`src/rtl/gates_pkg.sv`:
```
// Shared types and constants for the 4-bit gates datapath and its operand loader.
//   GATES_NBITS    : operand width of the gates block
//   loader_state_t : operand loader FSM states
//   pair_t         : one (in0, in1) operand pair as carried through the pair queue
package gates_pkg;

    localparam int unsigned GATES_NBITS = 4;

    typedef enum logic {
        WAIT_A = 1'b0,
        WAIT_B = 1'b1
    } loader_state_t;

    typedef struct packed {
        logic [GATES_NBITS-1:0] in0;
        logic [GATES_NBITS-1:0] in1;
    } pair_t;

endpackage

```
`src/rtl/gates_pair_queue.sv`:
```
// Two-entry FIFO of operand pairs.
//   clk, reset : clock, synchronous active-high reset
//   enq        : push enq_data this cycle (never asserted while full)
//   enq_data   : pair to push
//   deq        : pop the head this cycle (caller gates with head_val)
//   count      : number of stored pairs, 0..2
//   head_val   : registered count!=0
//   head_data  : registered head entry
module gates_pair_queue
    import gates_pkg::*;
(
    input  logic       clk,
    input  logic       reset,
    input  logic       enq,
    input  pair_t      enq_data,
    input  logic       deq,
    output logic [1:0] count,
    output logic       head_val,
    output pair_t      head_data
);

    logic [1:0] count_q, count_d;
    logic [1:0] occ;
    logic       val_q, val_d;
    pair_t      e0_q, e0_d;
    pair_t      e1_q, e1_d;

    // Pop shifts entry 1 forward; push lands in the first slot free after the pop.
    always_comb begin
        e0_d    = e0_q;
        e1_d    = e1_q;
        occ     = 2'(count_q - 2'(deq));
        count_d = 2'(occ + 2'(enq));
        if (deq) begin
            e0_d = e1_q;
        end
        if (enq) begin
            if (occ == 2'd0) begin
                e0_d = enq_data;
            end else begin
                e1_d = enq_data;
            end
        end
        val_d = (count_d != 2'd0);
    end

    always_ff @(posedge clk) begin
        if (reset) begin
            count_q <= 2'd0;
            val_q   <= 1'b0;
            e0_q    <= '0;
            e1_q    <= '0;
        end else begin
            count_q <= count_d;
            val_q   <= val_d;
            e0_q    <= e0_d;
            e1_q    <= e1_d;
        end
    end

    assign count     = count_q;
    assign head_val  = val_q;
    assign head_data = e0_q;

endmodule

```
`src/rtl/gates_operand_loader.sv`:
```
// Pairs a serial nibble stream into (in0, in1) operands and buffers up to two
// pairs for the gates block.
//   clk, reset  : clock, synchronous active-high reset
//   clear       : abort a half-assembled pair (queue untouched)
//   in_val/in_rdy/in_data : nibble input handshake; in_rdy is combinational
//                           from state, queue count, clear and reset only
//   out_val/out_rdy       : head pair handshake
//   out_in0/out_in1       : registered head pair operands
//   pair_count            : pairs enqueued since reset, modulo 256
module gates_operand_loader
    import gates_pkg::*;
(
    input  logic                   clk,
    input  logic                   reset,
    input  logic                   clear,
    input  logic                   in_val,
    output logic                   in_rdy,
    input  logic [GATES_NBITS-1:0] in_data,
    output logic                   out_val,
    input  logic                   out_rdy,
    output logic [GATES_NBITS-1:0] out_in0,
    output logic [GATES_NBITS-1:0] out_in1,
    output logic [7:0]             pair_count
);

    localparam int unsigned NBITS = GATES_NBITS;

    loader_state_t    state_q, state_d;
    logic [NBITS-1:0] a_q, a_d;
    logic [7:0]       pair_count_q, pair_count_d;

    logic       in_fire;
    logic       enq;
    logic       deq;
    logic [1:0] q_count;
    logic       q_val;
    pair_t      q_head;
    pair_t      enq_pair;

    // Handshake decode and FSM next state.
    always_comb begin
        state_d      = state_q;
        a_d          = a_q;
        pair_count_d = pair_count_q;
        enq_pair     = '{in0: a_q, in1: in_data};
        // Acceptance never looks at out_rdy, so a full queue stalls one cycle after a pop.
        in_rdy       = !reset && !clear && ((state_q == WAIT_A) || (q_count != 2'd2));
        in_fire      = in_val && in_rdy;
        enq          = in_fire && (state_q == WAIT_B);
        deq          = q_val && out_rdy;
        if (clear) begin
            state_d = WAIT_A;
        end else if (in_fire) begin
            case (state_q)
                WAIT_A: begin
                    a_d     = in_data;
                    state_d = WAIT_B;
                end
                WAIT_B: begin
                    pair_count_d = 8'(pair_count_q + 8'd1);
                    state_d      = WAIT_A;
                end
                default: state_d = WAIT_A;
            endcase
        end
    end

    always_ff @(posedge clk) begin
        if (reset) begin
            state_q      <= WAIT_A;
            a_q          <= '0;
            pair_count_q <= 8'd0;
        end else begin
            state_q      <= state_d;
            a_q          <= a_d;
            pair_count_q <= pair_count_d;
        end
    end

    gates_pair_queue u_queue (
        .clk       (clk),
        .reset     (reset),
        .enq       (enq),
        .enq_data  (enq_pair),
        .deq       (deq),
        .count     (q_count),
        .head_val  (q_val),
        .head_data (q_head)
    );

    assign out_val    = q_val;
    assign out_in0    = q_head.in0;
    assign out_in1    = q_head.in1;
    assign pair_count = pair_count_q;

endmodule

```
`config.mk`:
```
export PLATFORM = ihp-sg13g2
export DESIGN_NAME = gates_operand_loader
export DESIGN_NICKNAME = d
export VERILOG_FILES = /design/src/rtl/gates_pkg.sv /design/src/rtl/gates_pair_queue.sv /design/src/rtl/gates_operand_loader.sv
export SDC_FILE = /design/constraint.sdc
export NUM_CORES = 1
export LEC_CHECK = 0
export BUFFER_PORTS_ARGS = -buffer_cell sg13g2_buf_4
export CAP_MARGIN = 20
export CORE_UTILIZATION = 60
export CTS_BUF_LIST = sg13g2_buf_8
export DETAILED_ROUTE_END_ITERATION = 16
export PLACE_DENSITY_LB_ADDON = 0.05
export SLEW_MARGIN = 20
export SYNTH_ARGS = -nofsm -noshare
export SYNTH_HDL_FRONTEND = slang
export SYNTH_SLANG_ARGS = --single-unit
```
`constraint.sdc`:
```
create_clock -name clk -period 3.7 [get_ports clk]
set_clock_uncertainty 0.15 [all_clocks]
set_input_delay 0.37 -clock clk [delete_from_list [all_inputs] [get_ports clk]]
set_output_delay 0.37 -clock clk [all_outputs]
set_load 0.005 [all_outputs]
```
After elaboration in Yosys (flattened, before gate mapping)
Cells that the tools add are included.

Eq/ne operators: 1. Reduce and logical (&&, ||, !) cells: 14. Bitwise gates (word level): 3. Add/subtract/negate cells: 3. Muxes and demuxes: 4.

Operators with widths (number): $mux 8 (3); $add 8x1->8 const B (1); $reduce_and 3->1 (2); $logic_and 1x1->1 (5); $not 1->1 (3); $add 2x1->2 (1); $logic_not 1->1 (2); $logic_not 2->1 (1); $ne 2x2->1 const B (1); $pmux 1 s2 (1); $reduce_and 2->1 (1); $reduce_bool 2->1 (1); $reduce_or 2->1 (1); $sub 2x1->2 (1); $logic_or 1x1->1 (1).

Word-level logic and storage cells: 34. Output and inout port bits: 18. Bits in registers: 32. Input port bits: 9.

Longest topological paths before layout
Gate-level depths: netlist (run 1).

Depth after elaboration: 7. Depth in mapped cells: 7. Mapped depth without buffers: 4.

By module
A second synthesis (run 1) with hierarchy kept.

Cells, all modules: 194. Area, all modules: 3284.1 µm².

Modules (own cells, without submodules): gates_pair_queue (area each 2079.3 µm², times used 1, sequential area each 930.8 µm², cells an instance 123); gates_operand_loader (area each 1204.8 µm², times used 1, sequential area each 636.9 µm², cells an instance 71).

Worst setup path before layout (run 1)
OpenSTA, ideal clock, no wires.

Kind: in2reg. Start point: in out_rdy. End point: reg u_queue.e0_q (netlist bit u_queue.head_data[3]). Path slack: 2.330 ns. Arrival time: 1.098 ns. Stages: 5. Library setup time: 0.122 ns. Data required time: 3.428 ns. Path buffers: 1. Cells stage by stage: and2_1 > buf_4 > mux2_2 > nor2_2 > mux2_1.

Longest elaborated chain between the ends: 5. Elaborated cells on any way between the ends: 6. Those cells by class: add/sub: 1; mux: 3; reduce/logical: 2.

Ends and longest elaborated chain: start, declared (line gates_operand_loader.sv:20) `input logic out_rdy,`; $logic_and 1x1->1 (*) (line gates_operand_loader.sv:50) `deq = q_val && out_rdy;`; $sub 2x1->2 (line gates_pair_queue.sv:32) `occ = 2'(count_q - 2'(deq));`; $logic_not 2->1 (line gates_pair_queue.sv:38) `if (occ == 2'd0) begin`; $mux 8 (line gates_pair_queue.sv:38); $mux 8 (*) (line gates_pair_queue.sv:37) `if (enq) begin`; end signal, assigned (line gates_pair_queue.sv:51) `e0_q <= '0;`; end signal, assigned (line gates_pair_queue.sv:56) `e0_q <= e0_d;`; end, declared (line gates_pair_queue.sv:25) `pair_t e0_q, e0_d;`.

Mark *: on every way between the ends. The rest lies on a longest branch, timed or not. A chain may end at the register's enable or synchronous reset.

Worst setup path after layout (run 1)
Start point: in clear. End point: reg u_queue.e1_q[1] (netlist bit).

Longest elaborated chain between the ends: 6.

Ends and longest elaborated chain: start, declared (line gates_operand_loader.sv:15) `input logic clear,`; $logic_not 1->1 (line gates_operand_loader.sv:47) `in_rdy = !reset && !clear && ((state_q == WAIT_A) || (q_count != 2'd2));`; $logic_and 1x1->1 (2 in series) (line gates_operand_loader.sv:47); $logic_and 1x1->1 (line gates_operand_loader.sv:48) `in_fire = in_val && in_rdy;`; $logic_and 1x1->1 (line gates_operand_loader.sv:49) `enq = in_fire && (state_q == WAIT_B);`; $reduce_and 2->1 (no line); end signal, assigned (line gates_pair_queue.sv:52) `e1_q <= '0;`; end signal, assigned (line gates_pair_queue.sv:57) `e1_q <= e1_d;`; end, declared (line gates_pair_queue.sv:26) `pair_t e1_q, e1_d;`.

Every way passes these cells.

==> summary.txt, run 1 <==
outcome: finished, final reports clean
Hold Fails Final Rpt: 0
FF-to-FF setup slack: 1900 ps
Metal4 WL: 172 um
CTS Buf Count: 9
clock slew at reported path FFs: 30 ps
P_leak: 89.88 nW
Max Transition Viols Final: 0
Seq. cell area: 1568 um2
global route overflow: 0
fin nets: 248
DRT iter0 DRCs: 43
Seq cells post-synth: 32
synth warn: 1
Hold-fix buffers, CTS: 0
Setup crit end kind: flip-flop
CTS root buf: buf_8
RR Endpoint: u_queue.e1_q[1]
Setup TNS Final: 0 ps
antenna-violating nets left: 0
CTS tree: built
Fmax: 547.6 MHz
largest cells by area after synthesis: dfrbpq_1, mux2_1, a21oi_1
post-CTS setup buffers: 0
Distinct cells, synth: 28
hold path endpoint: a_q[0]
DR WL/cell: 21.85 um
first-pass GRT wire length: 8294 um
Vias: 1,349
multi-input logic area: 1328 um2
initial antenna violation count: 0
ant diodes: 0
Metal3 WL post-DR: 2078 um
sequential-to-total area share from yosys stat: 0.5152
num tapcells: 0
Worst-Margin Slew: 541.7 ps
Die H: 106.2 um
slew margin rel.: 0.7840
PD cells: 207.2 nW/um2
Hold Startpoint: a_q[0]
CP Class: input port to flip-flop
wl on Metal2: 2926 um
FILL cells: 186
fin worst setup slack: 1874 ps
drt total wl: 5178 um
clk buf depth: 2
worst setup slack after placement: 1716 ps
CP max FO: 8
H-tree levels: 3
vias in the first global route: 1,337
Hold WC Path Type: flip-flop to flip-flop
clk sinks: 32
Max IR drop VDD: 1605 uV
hold path depth: 2
RSZ-0062 raised after global routing: no
crit path DAT: 1720 ps
cell row count: 18
Placer Congestion: 0.4897
Skew-Pair Late Insertion Delay: 170 ps
Power Total: 786.9 uW
Die Footprint: 11,280 um2
via/cell ratio: 5.692
setup violators final: 0
Mapped Avg Cell Area: 17.59 um2
Total GRT Usage: 0.06913
largest net degree at the start of global routing: 9
top-area cell type share of the netlist area: 0.5152
max-fanout violation count: 0
Core Util, Final: 0.7910
Initial Util: 0.6338
Critical Path RT: 3600 ps
Startpoint Class: input port
Synth area leader: dfrbpq_1
R2R depth: 4
synthesized area: 3043 um2
DRC: 0
Ports: 27
top_reg_cell synth: dfrbpq_1
min Tclk post-route: 1826 ps
router iterations before antenna repair: 4
port bufs: 26
R2R Path Start: u_queue.count[1]
total core area: 4801 um2
cts repair resizes: 0
number of max-cap violations: 0
share of cells above drive strength 1: 0.1646
Die X: 106.2 um
hpwl dp: 3860 um
cells after synthesis: 173
fin crit share: 0.4935
area grow syn2layout: 24.81%
==> worst max-delay path by stage <==
stage / from / endpoint / slack [ps] / depth (start not counted)
6_report: clear / u_queue.e1_q[1] / 1870 / 5
5_1_grt: u_queue.count[1] / u_queue.e1_q[0] / 1760 / 4
4_1_cts: clear / u_queue.e1_q[3] / 1900 / 5
3_5_place_dp: clear / u_queue.e1_q[3] / 1720 / 5
3_3_place_gp: clear / u_queue.e1_q[7] / 1770 / 5
2_1_floorplan: out_rdy / u_queue.head_data[3] / 2330 / 5
==> worst max-delay path: stages <==
cell and delay (ps):
buf_4 60, nor2_2 80, nand4_1 390, nor2b_1 560, mux2_1 260
==> sequential cells by signal, summed over array words and instances (netlist names) <==
signal / count
u_queue.head_data: 8
a_q: 4
pair_count: 8
state_q: 1
u_queue.head_val: 1
u_queue.e1_q: 8
u_queue.count: 2
==> placed cells by master (no fill, tap or decap), drive strengths merged <==
cell type and n:
a21o 1, a21oi 20, and2 2, and3 1, and4 1, buf 43
dfrbpq 32, inv 4, mux2 18, nand2 22, nand2b 8, nand3 5
nand3b 3, nand4 3, nor2 8, nor2b 15, nor3 2, o21ai 7
or2 3, or3 3, tiehi 32, xnor2 3, xor2 1
==> where the power goes <==
part	internal [mW]	switching, mW
combinational	0.0163	0.0190
clock	0.178	0.0952
sequential	0.476	0.00289
==> layer usage <==
layer   global-route usage  up-vias  share of wire
Metal1                   -      705              -
Metal2              0.1827      606           0.57
Metal3              0.1035       38           0.40
Metal4                   0        0          0.033
Metal5                   0        -              0
==> area by class of cell <==
type                    instances  share of cell area
clock buffers                   9             0.05590
inverters                       4            0.005733
tie cells                      32             0.06116
multi-input cells             126              0.3497
repair buffers                 34              0.1147
flip-flops and latches         32              0.4128
==> metrics by stage <==
| step | hold slack, ps | std cells | cell area (um2) |
|---|---|---|---|
| 2_1_floorplan | 141.8 | 204 | 3268 |
| 3_3_place_gp | 157.2 | 228 | 3585 |
| 3_5_place_dp | 165.9 | 228 | 3585 |
| 4_1_cts | 173.8 | 237 | 3798 |
| 5_1_grt | 197.0 | 237 | 3798 |
| 6_report | 173.5 | 237 | 3798 |
==> logic make-up (layout without fill, tap and decap cells) <==
| logic type | Yosys count | after routing | share of synthesized area |
|---|---|---|---|
| xor gates and xnor gates | 4 | 4 | 0.01908 |
| buffers and inverters | 14 | 47 | 0.04592 |
| and+or+nand+nor | 76 | 76 | 0.2248 |
| muxes | 18 | 18 | 0.1079 |
| other | 1 | 32 | 0.002385 |
| AOI/OAI and AO/OA | 28 | 28 | 0.08468 |
| DFF | 32 | 32 | 0.5152 |
==> synth_stat cells (2+ instances only) <==
master and count:
nor2b_1 15, nor3_1 2, o21ai_1 7, buf_1 5
nand3b_1 3, nand3_1 5, nand4_1 3, nand2_1 22
inv_1 4, nor2_1 6, nor2_2 2, and2_1 2
or3_1 3, or2_1 3, dfrbpq_1 32, mux2_1 17
a21oi_1 20, xnor2_1 3, nand2b_1 7, buf_4 4
Power figures use the tool's default switching activity.
==> run 2: changes to the inputs <==
--- a/config.mk
+++ b/config.mk
@@ -5,9 +5,10 @@
 export SDC_FILE = /design/constraint.sdc
 export NUM_CORES = 1
 export LEC_CHECK = 0
+export ABC_AREA = 1
 export BUFFER_PORTS_ARGS = -buffer_cell sg13g2_buf_4
 export CAP_MARGIN = 20
-export CORE_UTILIZATION = 60
+export CORE_UTILIZATION = 52
 export CTS_BUF_LIST = sg13g2_buf_8
 export DETAILED_ROUTE_END_ITERATION = 16
 export PLACE_DENSITY_LB_ADDON = 0.05
==> constraint.sdc (replaced) <==
create_clock -name clk -period 1.68 [get_ports clk]
set_clock_uncertainty 0.15 [all_clocks]
set_input_delay 0.168 -clock clk [delete_from_list [all_inputs] [get_ports clk]]
set_output_delay 0.168 -clock clk [all_outputs]
set_load 0.005 [all_outputs]
==> summary.txt, run 2 <==
crit path DAT: 1280 ps
min Tclk post-route: 1380 ps
Critical Path Most Common Cell: nand3_1
area grow syn2layout: 28.80%
Synth top cells by count: dfrbpq_1, nand2_1, inv_1, a21oi_1, nand3_1
Hold Fails Final Rpt: 0
sequential-to-total area share from yosys stat: 0.5410
Mapped Avg Cell Area: 15.01 um2
cells along the critical path: inv_1 -> nand3_1 -> nand3_1 -> nor2b_1 -> buf_1 -> nand2_1 -> nand2b_1 -> nand3_1 -> nand2_1
Startpoint Class: flip-flop
outcome: finished, final reports clean
FILL cells: 277
Fin Hold WS: 7.948 ps
post-CTS setup buffers: 0
clk sinks: 32
internal power: 1.499 mW
vias in the first global route: 1,400
Seq pwr share: 0.600
sw frac: 0.1619
Critical Path RT: 1580 ps
DR WL/cell: 18.36 um
Seq cells post-synth: 32
num tapcells: 0
CTS root buf: buf_8
Setup crit end kind: flip-flop
cells after synthesis: 193
drt total wl: 4865 um
Hold-fix buffers, CTS: 0
Max IR drop VDD: 5810 uV
synthesized area: 2898 um2
RSZ-0062 raised after global routing: no
via/cell ratio: 5.238
ant diodes: 0
Die Footprint: 12,020 um2
CTS Buf Count: 9
Critical Path Max Stage Delay: 220 ps
Crit path buffers/inverters: 2
Hold WC Path Type: input port to flip-flop
CP max FO: 6
max-fanout violation count: 0
DRC: 0
global route overflow: 0
number of max-cap violations: 0
cts repair resizes: 0
antenna-violating nets left: 0
top_reg_cell synth: dfrbpq_1
largest cells by area after synthesis: dfrbpq_1, nand2_1, a21oi_1
Placer Congestion: 0.4785
Fmax: 724.7 MHz
fin nets: 276
Skew-Pair Late Insertion Delay: 160 ps
Ports: 27
H-tree levels: 3
initial antenna violation count: 0
Synth area leader: dfrbpq_1
critical path's slowest cell: nor2b_1
fin crit share: 0.8214
clk buf depth: 2
clock slew at reported path FFs: 20 ps
Distinct cells, synth: 19
P_leak: 115.6 nW
Initial Util: 0.5458
Total GRT Usage: 0.06182
PD cells: 479.4 nW/um2
largest net degree at the start of global routing: 9
Setup TNS Final: 0 ps
hpwl dp: 3947 um
synth warn: 1
DRT iter0 DRCs: 70
Net Sw Power: 289.6 uW
router iterations before antenna repair: 4
Worst-Margin Slew: 356.7 ps
CP Class: flip-flop to flip-flop
leading cell types in the layout, fill and taps excluded: nand2_1, dfrbpq_1, tiehi
first-pass GRT wire length: 8121 um
slew margin rel.: 0.8577
top-area cell type share of the netlist area: 0.5410
total core area: 5309 um2
Max Transition Viols Final: 0
setup violators final: 0
share of cells above drive strength 1: 0.1698
Comb pwr share: 0.069
port bufs: 26
cell row count: 19
Crit path max-delay family: simple AND/OR/NAND/NOR gates
CTS tree: built
Vias: 1,388
Die H: 109.6 um
Die X: 109.6 um
Clock Power Share: 0.331
## run 2: cell count changes after synthesis, moves of 4 or more
cell | before | now
nand3_1 | 5 | 23
nand2b_1 | 7 | 2
nor2b_1 | 15 | 3
nor3_1 | 2 | 6
o21ai_1 | 7 | 14
inv_1 | 4 | 28
mux2_1 | 17 | 0
nand2_1 | 22 | 32
nor2_1 | 6 | 10
nand2_2 | 0 | 7
## run 2: final timing paths
check / start / endpoint / slack [ps] / cells after the start
setup / recovery: u_queue.count[0] / u_queue.head_val / 300 / 9
hold / removal: reset / pair_count[1] / 8 / 2
setup reg to reg: u_queue.count[0] / u_queue.head_val / 300 / 9
hold reg to reg: u_queue.e1_q[4] / u_queue.e1_q[4] / 140 / 2
## run 2: power groups by stage
stage | Sequential [mW] | Combinational, mW | Clock (mW)
after CTS | 1.07 | 0.123 | 0.601
after global routing | 1.08 | 0.141 | 0.628
final | 1.07 | 0.124 | 0.591
after global placement | 1.08 | 0.118 | 0
after floorplan | 1.08 | 0.0752 | 0
after detailed placement | 1.08 | 0.121 | 0
## run 2: per-layer routing
metal	up-vias	routed length [um]	GRT usage	part of all wire
Metal3	29	2169	0.09982	0.45
Metal5	-	0	0	0
Metal2	600	2569	0.1545	0.53
Metal4	0	127	0	0.026
Metal1	759	-	-	-
## run 2: cell type report
| class | instances | area, um2 | share of cell area |
|---|---|---|---|
| inverters | 28 | 152.4 | 0.04084 |
| repair buffers | 38 | 464.5 | 0.1245 |
| flip-flops and latches | 32 | 1568 | 0.4200 |
| multi-input cells | 126 | 1103 | 0.2956 |
| clock buffers | 9 | 212.3 | 0.05688 |
| tie cells | 32 | 232.2 | 0.06223 |
## run 2: kinds of logic (layout without fill, tap and decap cells)
logic type / Yosys count / in the layout / synth area share
flip-flops: 32 / 32 / 0.5410
AO/OA/AOI/OAI: 39 / 39 / 0.1259
XOR/XNOR: 2 / 2 / 0.01002
buffers and inverters: 34 / 75 / 0.07577
other: 1 / 32 / 0.002505
AND/OR/NAND/NOR: 85 / 85 / 0.2448
## run 2: worst reg2reg max path: cells and delay by family (launching register included)
family,cells,stage delay [ps]
flip-flops,1,200
buffers and inverters,2,250
AND/OR/NAND/NOR,7,660
## run 2: stage by stage
step                cells  utilization  cell area (um2)  setup slack (ps)  power [mW]
finish                265       0.7030             3732             300.1       1.789
global route          265       0.7030             3732             117.6       1.845
CTS                   265       0.7030             3732             292.8       1.798
detailed placement    256       0.6630             3520             243.4       1.203
global placement      256       0.6630             3520             312.0       1.199
floorplan             224            -             3123             432.4       1.154
==> run 3: changes to the inputs <==
--- a/config.mk
+++ b/config.mk
@@ -8,7 +8,7 @@
 export ABC_AREA = 1
 export BUFFER_PORTS_ARGS = -buffer_cell sg13g2_buf_4
 export CAP_MARGIN = 20
-export CORE_UTILIZATION = 52
+export CORE_UTILIZATION = 57
 export CTS_BUF_LIST = sg13g2_buf_8
 export DETAILED_ROUTE_END_ITERATION = 16
 export PLACE_DENSITY_LB_ADDON = 0.05
==> constraint.sdc (replaced) <==
create_clock -name clk -period 1.39 [get_ports clk]
set_clock_uncertainty 0.15 [all_clocks]
set_input_delay 0.139 -clock clk [delete_from_list [all_inputs] [get_ports clk]]
set_output_delay 0.139 -clock clk [all_outputs]
set_load 0.005 [all_outputs]
==> summary.txt, run 3 (same netlist as run 2, synthesis figures left out) <==
num tapcells: 0
port bufs: 26
CTS tree: built
leading cell types in the layout, fill and taps excluded: dfrbpq_1, tiehi, nand2_1
hpwl dp: 4039 um
CTS root buf: buf_8
ant diodes: 0
Critical Path RT: 1280 ps
router iterations before antenna repair: 4
RSZ-0062 raised after global routing: yes
CP Class: flip-flop to flip-flop
DRT iter0 DRCs: 149
initial antenna violation count: 0
Max IR drop VDD: 6774 uV
CTS Buf Count: 9
slew margin rel.: 0.8674
outcome: finished, final reports clean
Post-Place Cells: 258
DR WL/cell: 19.48 um
Skew-Pair Late Insertion Delay: 160 ps
Hold Fails Final Rpt: 0
min Tclk post-route: 1300 ps
clk buf depth: 2
via/cell ratio: 5.394
Hold WC Path Type: input port to flip-flop
clock slew at reported path FFs: 20 ps
CP max FO: 6
Die X: 106.3 um
Worst-Margin Slew: 332.6 ps
multi-input logic area: 1118 um2
largest net degree at the start of global routing: 9
Initial Util: 0.5995
Setup crit end kind: flip-flop
setup violators final: 0
vias in the first global route: 1,443
Vias: 1,478
Placer Congestion: 0.4555
first-pass GRT wire length: 8596 um
antenna-violating nets left: 0
Max Transition Viols Final: 0
clk sinks: 32
total core area: 4834 um2
cell row count: 18
Ports: 27
DRC: 0
drt total wl: 5338 um
global route overflow: 0
Die H: 106.3 um
Startpoint Class: flip-flop
Die Footprint: 11,300 um2
number of max-cap violations: 0
share of cells above drive strength 1: 0.1934
H-tree levels: 3
fin crit share: 0.9350
fin nets: 285
Seq. cell area: 1568 um2
max-fanout violation count: 0
FILL cells: 202
PD cells: 568.8 nW/um2
Fmax: 769.4 MHz
P_leak: 88.64 nW
Non-Filler Instances: 274
crit path DAT: 1190 ps
area grow syn2layout: 32.31%
Core Util, Final: 0.7932
Total GRT Usage: 0.07109
## run 3: cell count changes in the layout (fill, tap and decap cells not counted), moves of 2 or more
cell and delta:
buf_2 +3, buf_1 +4, nor2_1 -2, nor2_2 +2
## run 3: report_power, final
group | total (mW) | internal [mW] | switching [mW]
Clock | 0.711 | 0.473 | 0.238
Combinational | 0.170 | 0.0655 | 0.105
Sequential | 1.30 | 1.28 | 0.0161
## run 3: timing repair
item,in CTS,in global routing
hold endpoints to repair,3,0
resized for setup,0,9
setup buffers,0,6
hold buffers,1,0
endpoints found under the setup margin,0,25
## run 3: layer usage
layer	global-route usage	wire, um
Metal2	0.1911	2869
Metal3	0.1025	2225
Metal5	0	0
Metal4	0.001737	243
## run 3: final cells by class
type,count,area share
tie,32,0.06058
inverter,28,0.03975
sequential,32,0.4089
timing repair buffer,47,0.1439
clock buffer,9,0.05537
multi-input combinational,126,0.2915
## run 3: worst paths after layout
check / from / slack (ps) / cells past startpoint / to
worst max register to register: u_queue.count[0] / 90 / 9 / u_queue.head_val
worst min register to register: u_queue.e1_q[1] / 140 / 2 / u_queue.e1_q[1]
worst max-delay path: u_queue.count[0] / 90 / 9 / u_queue.head_val
worst min-delay path: in_data[2] / 20 / 3 / a_q[2]
## run 3: worst max-delay path: stages, from the launching register on
cell and delay [ps]:
dfrbpq_1 210, inv_1 70, nand3_1 50, nand3_1 130
nor2b_2 140, buf_4 150, nand2_1 80, nand2b_1 50
nand3_1 90, nand2_1 50
## run 3: per-stage QoR
step | setup TNS [ps] | total power, mW | hold WS, ps | setup slack (ps) | instance area (um2)
final | 0 | 2.181 | 22.95 | 90.32 | 3834
after global placement | 0 | 1.448 | 130.1 | 95.27 | 3534
after global routing | -5.571 | 2.252 | 31.00 | -5.571 | 3834
after detailed placement | 0 | 1.454 | 132.3 | 22.29 | 3534
after floorplan | 0 | 1.395 | 47.72 | 142.4 | 3123
after CTS | 0 | 2.175 | 15.49 | 2.540 | 3763
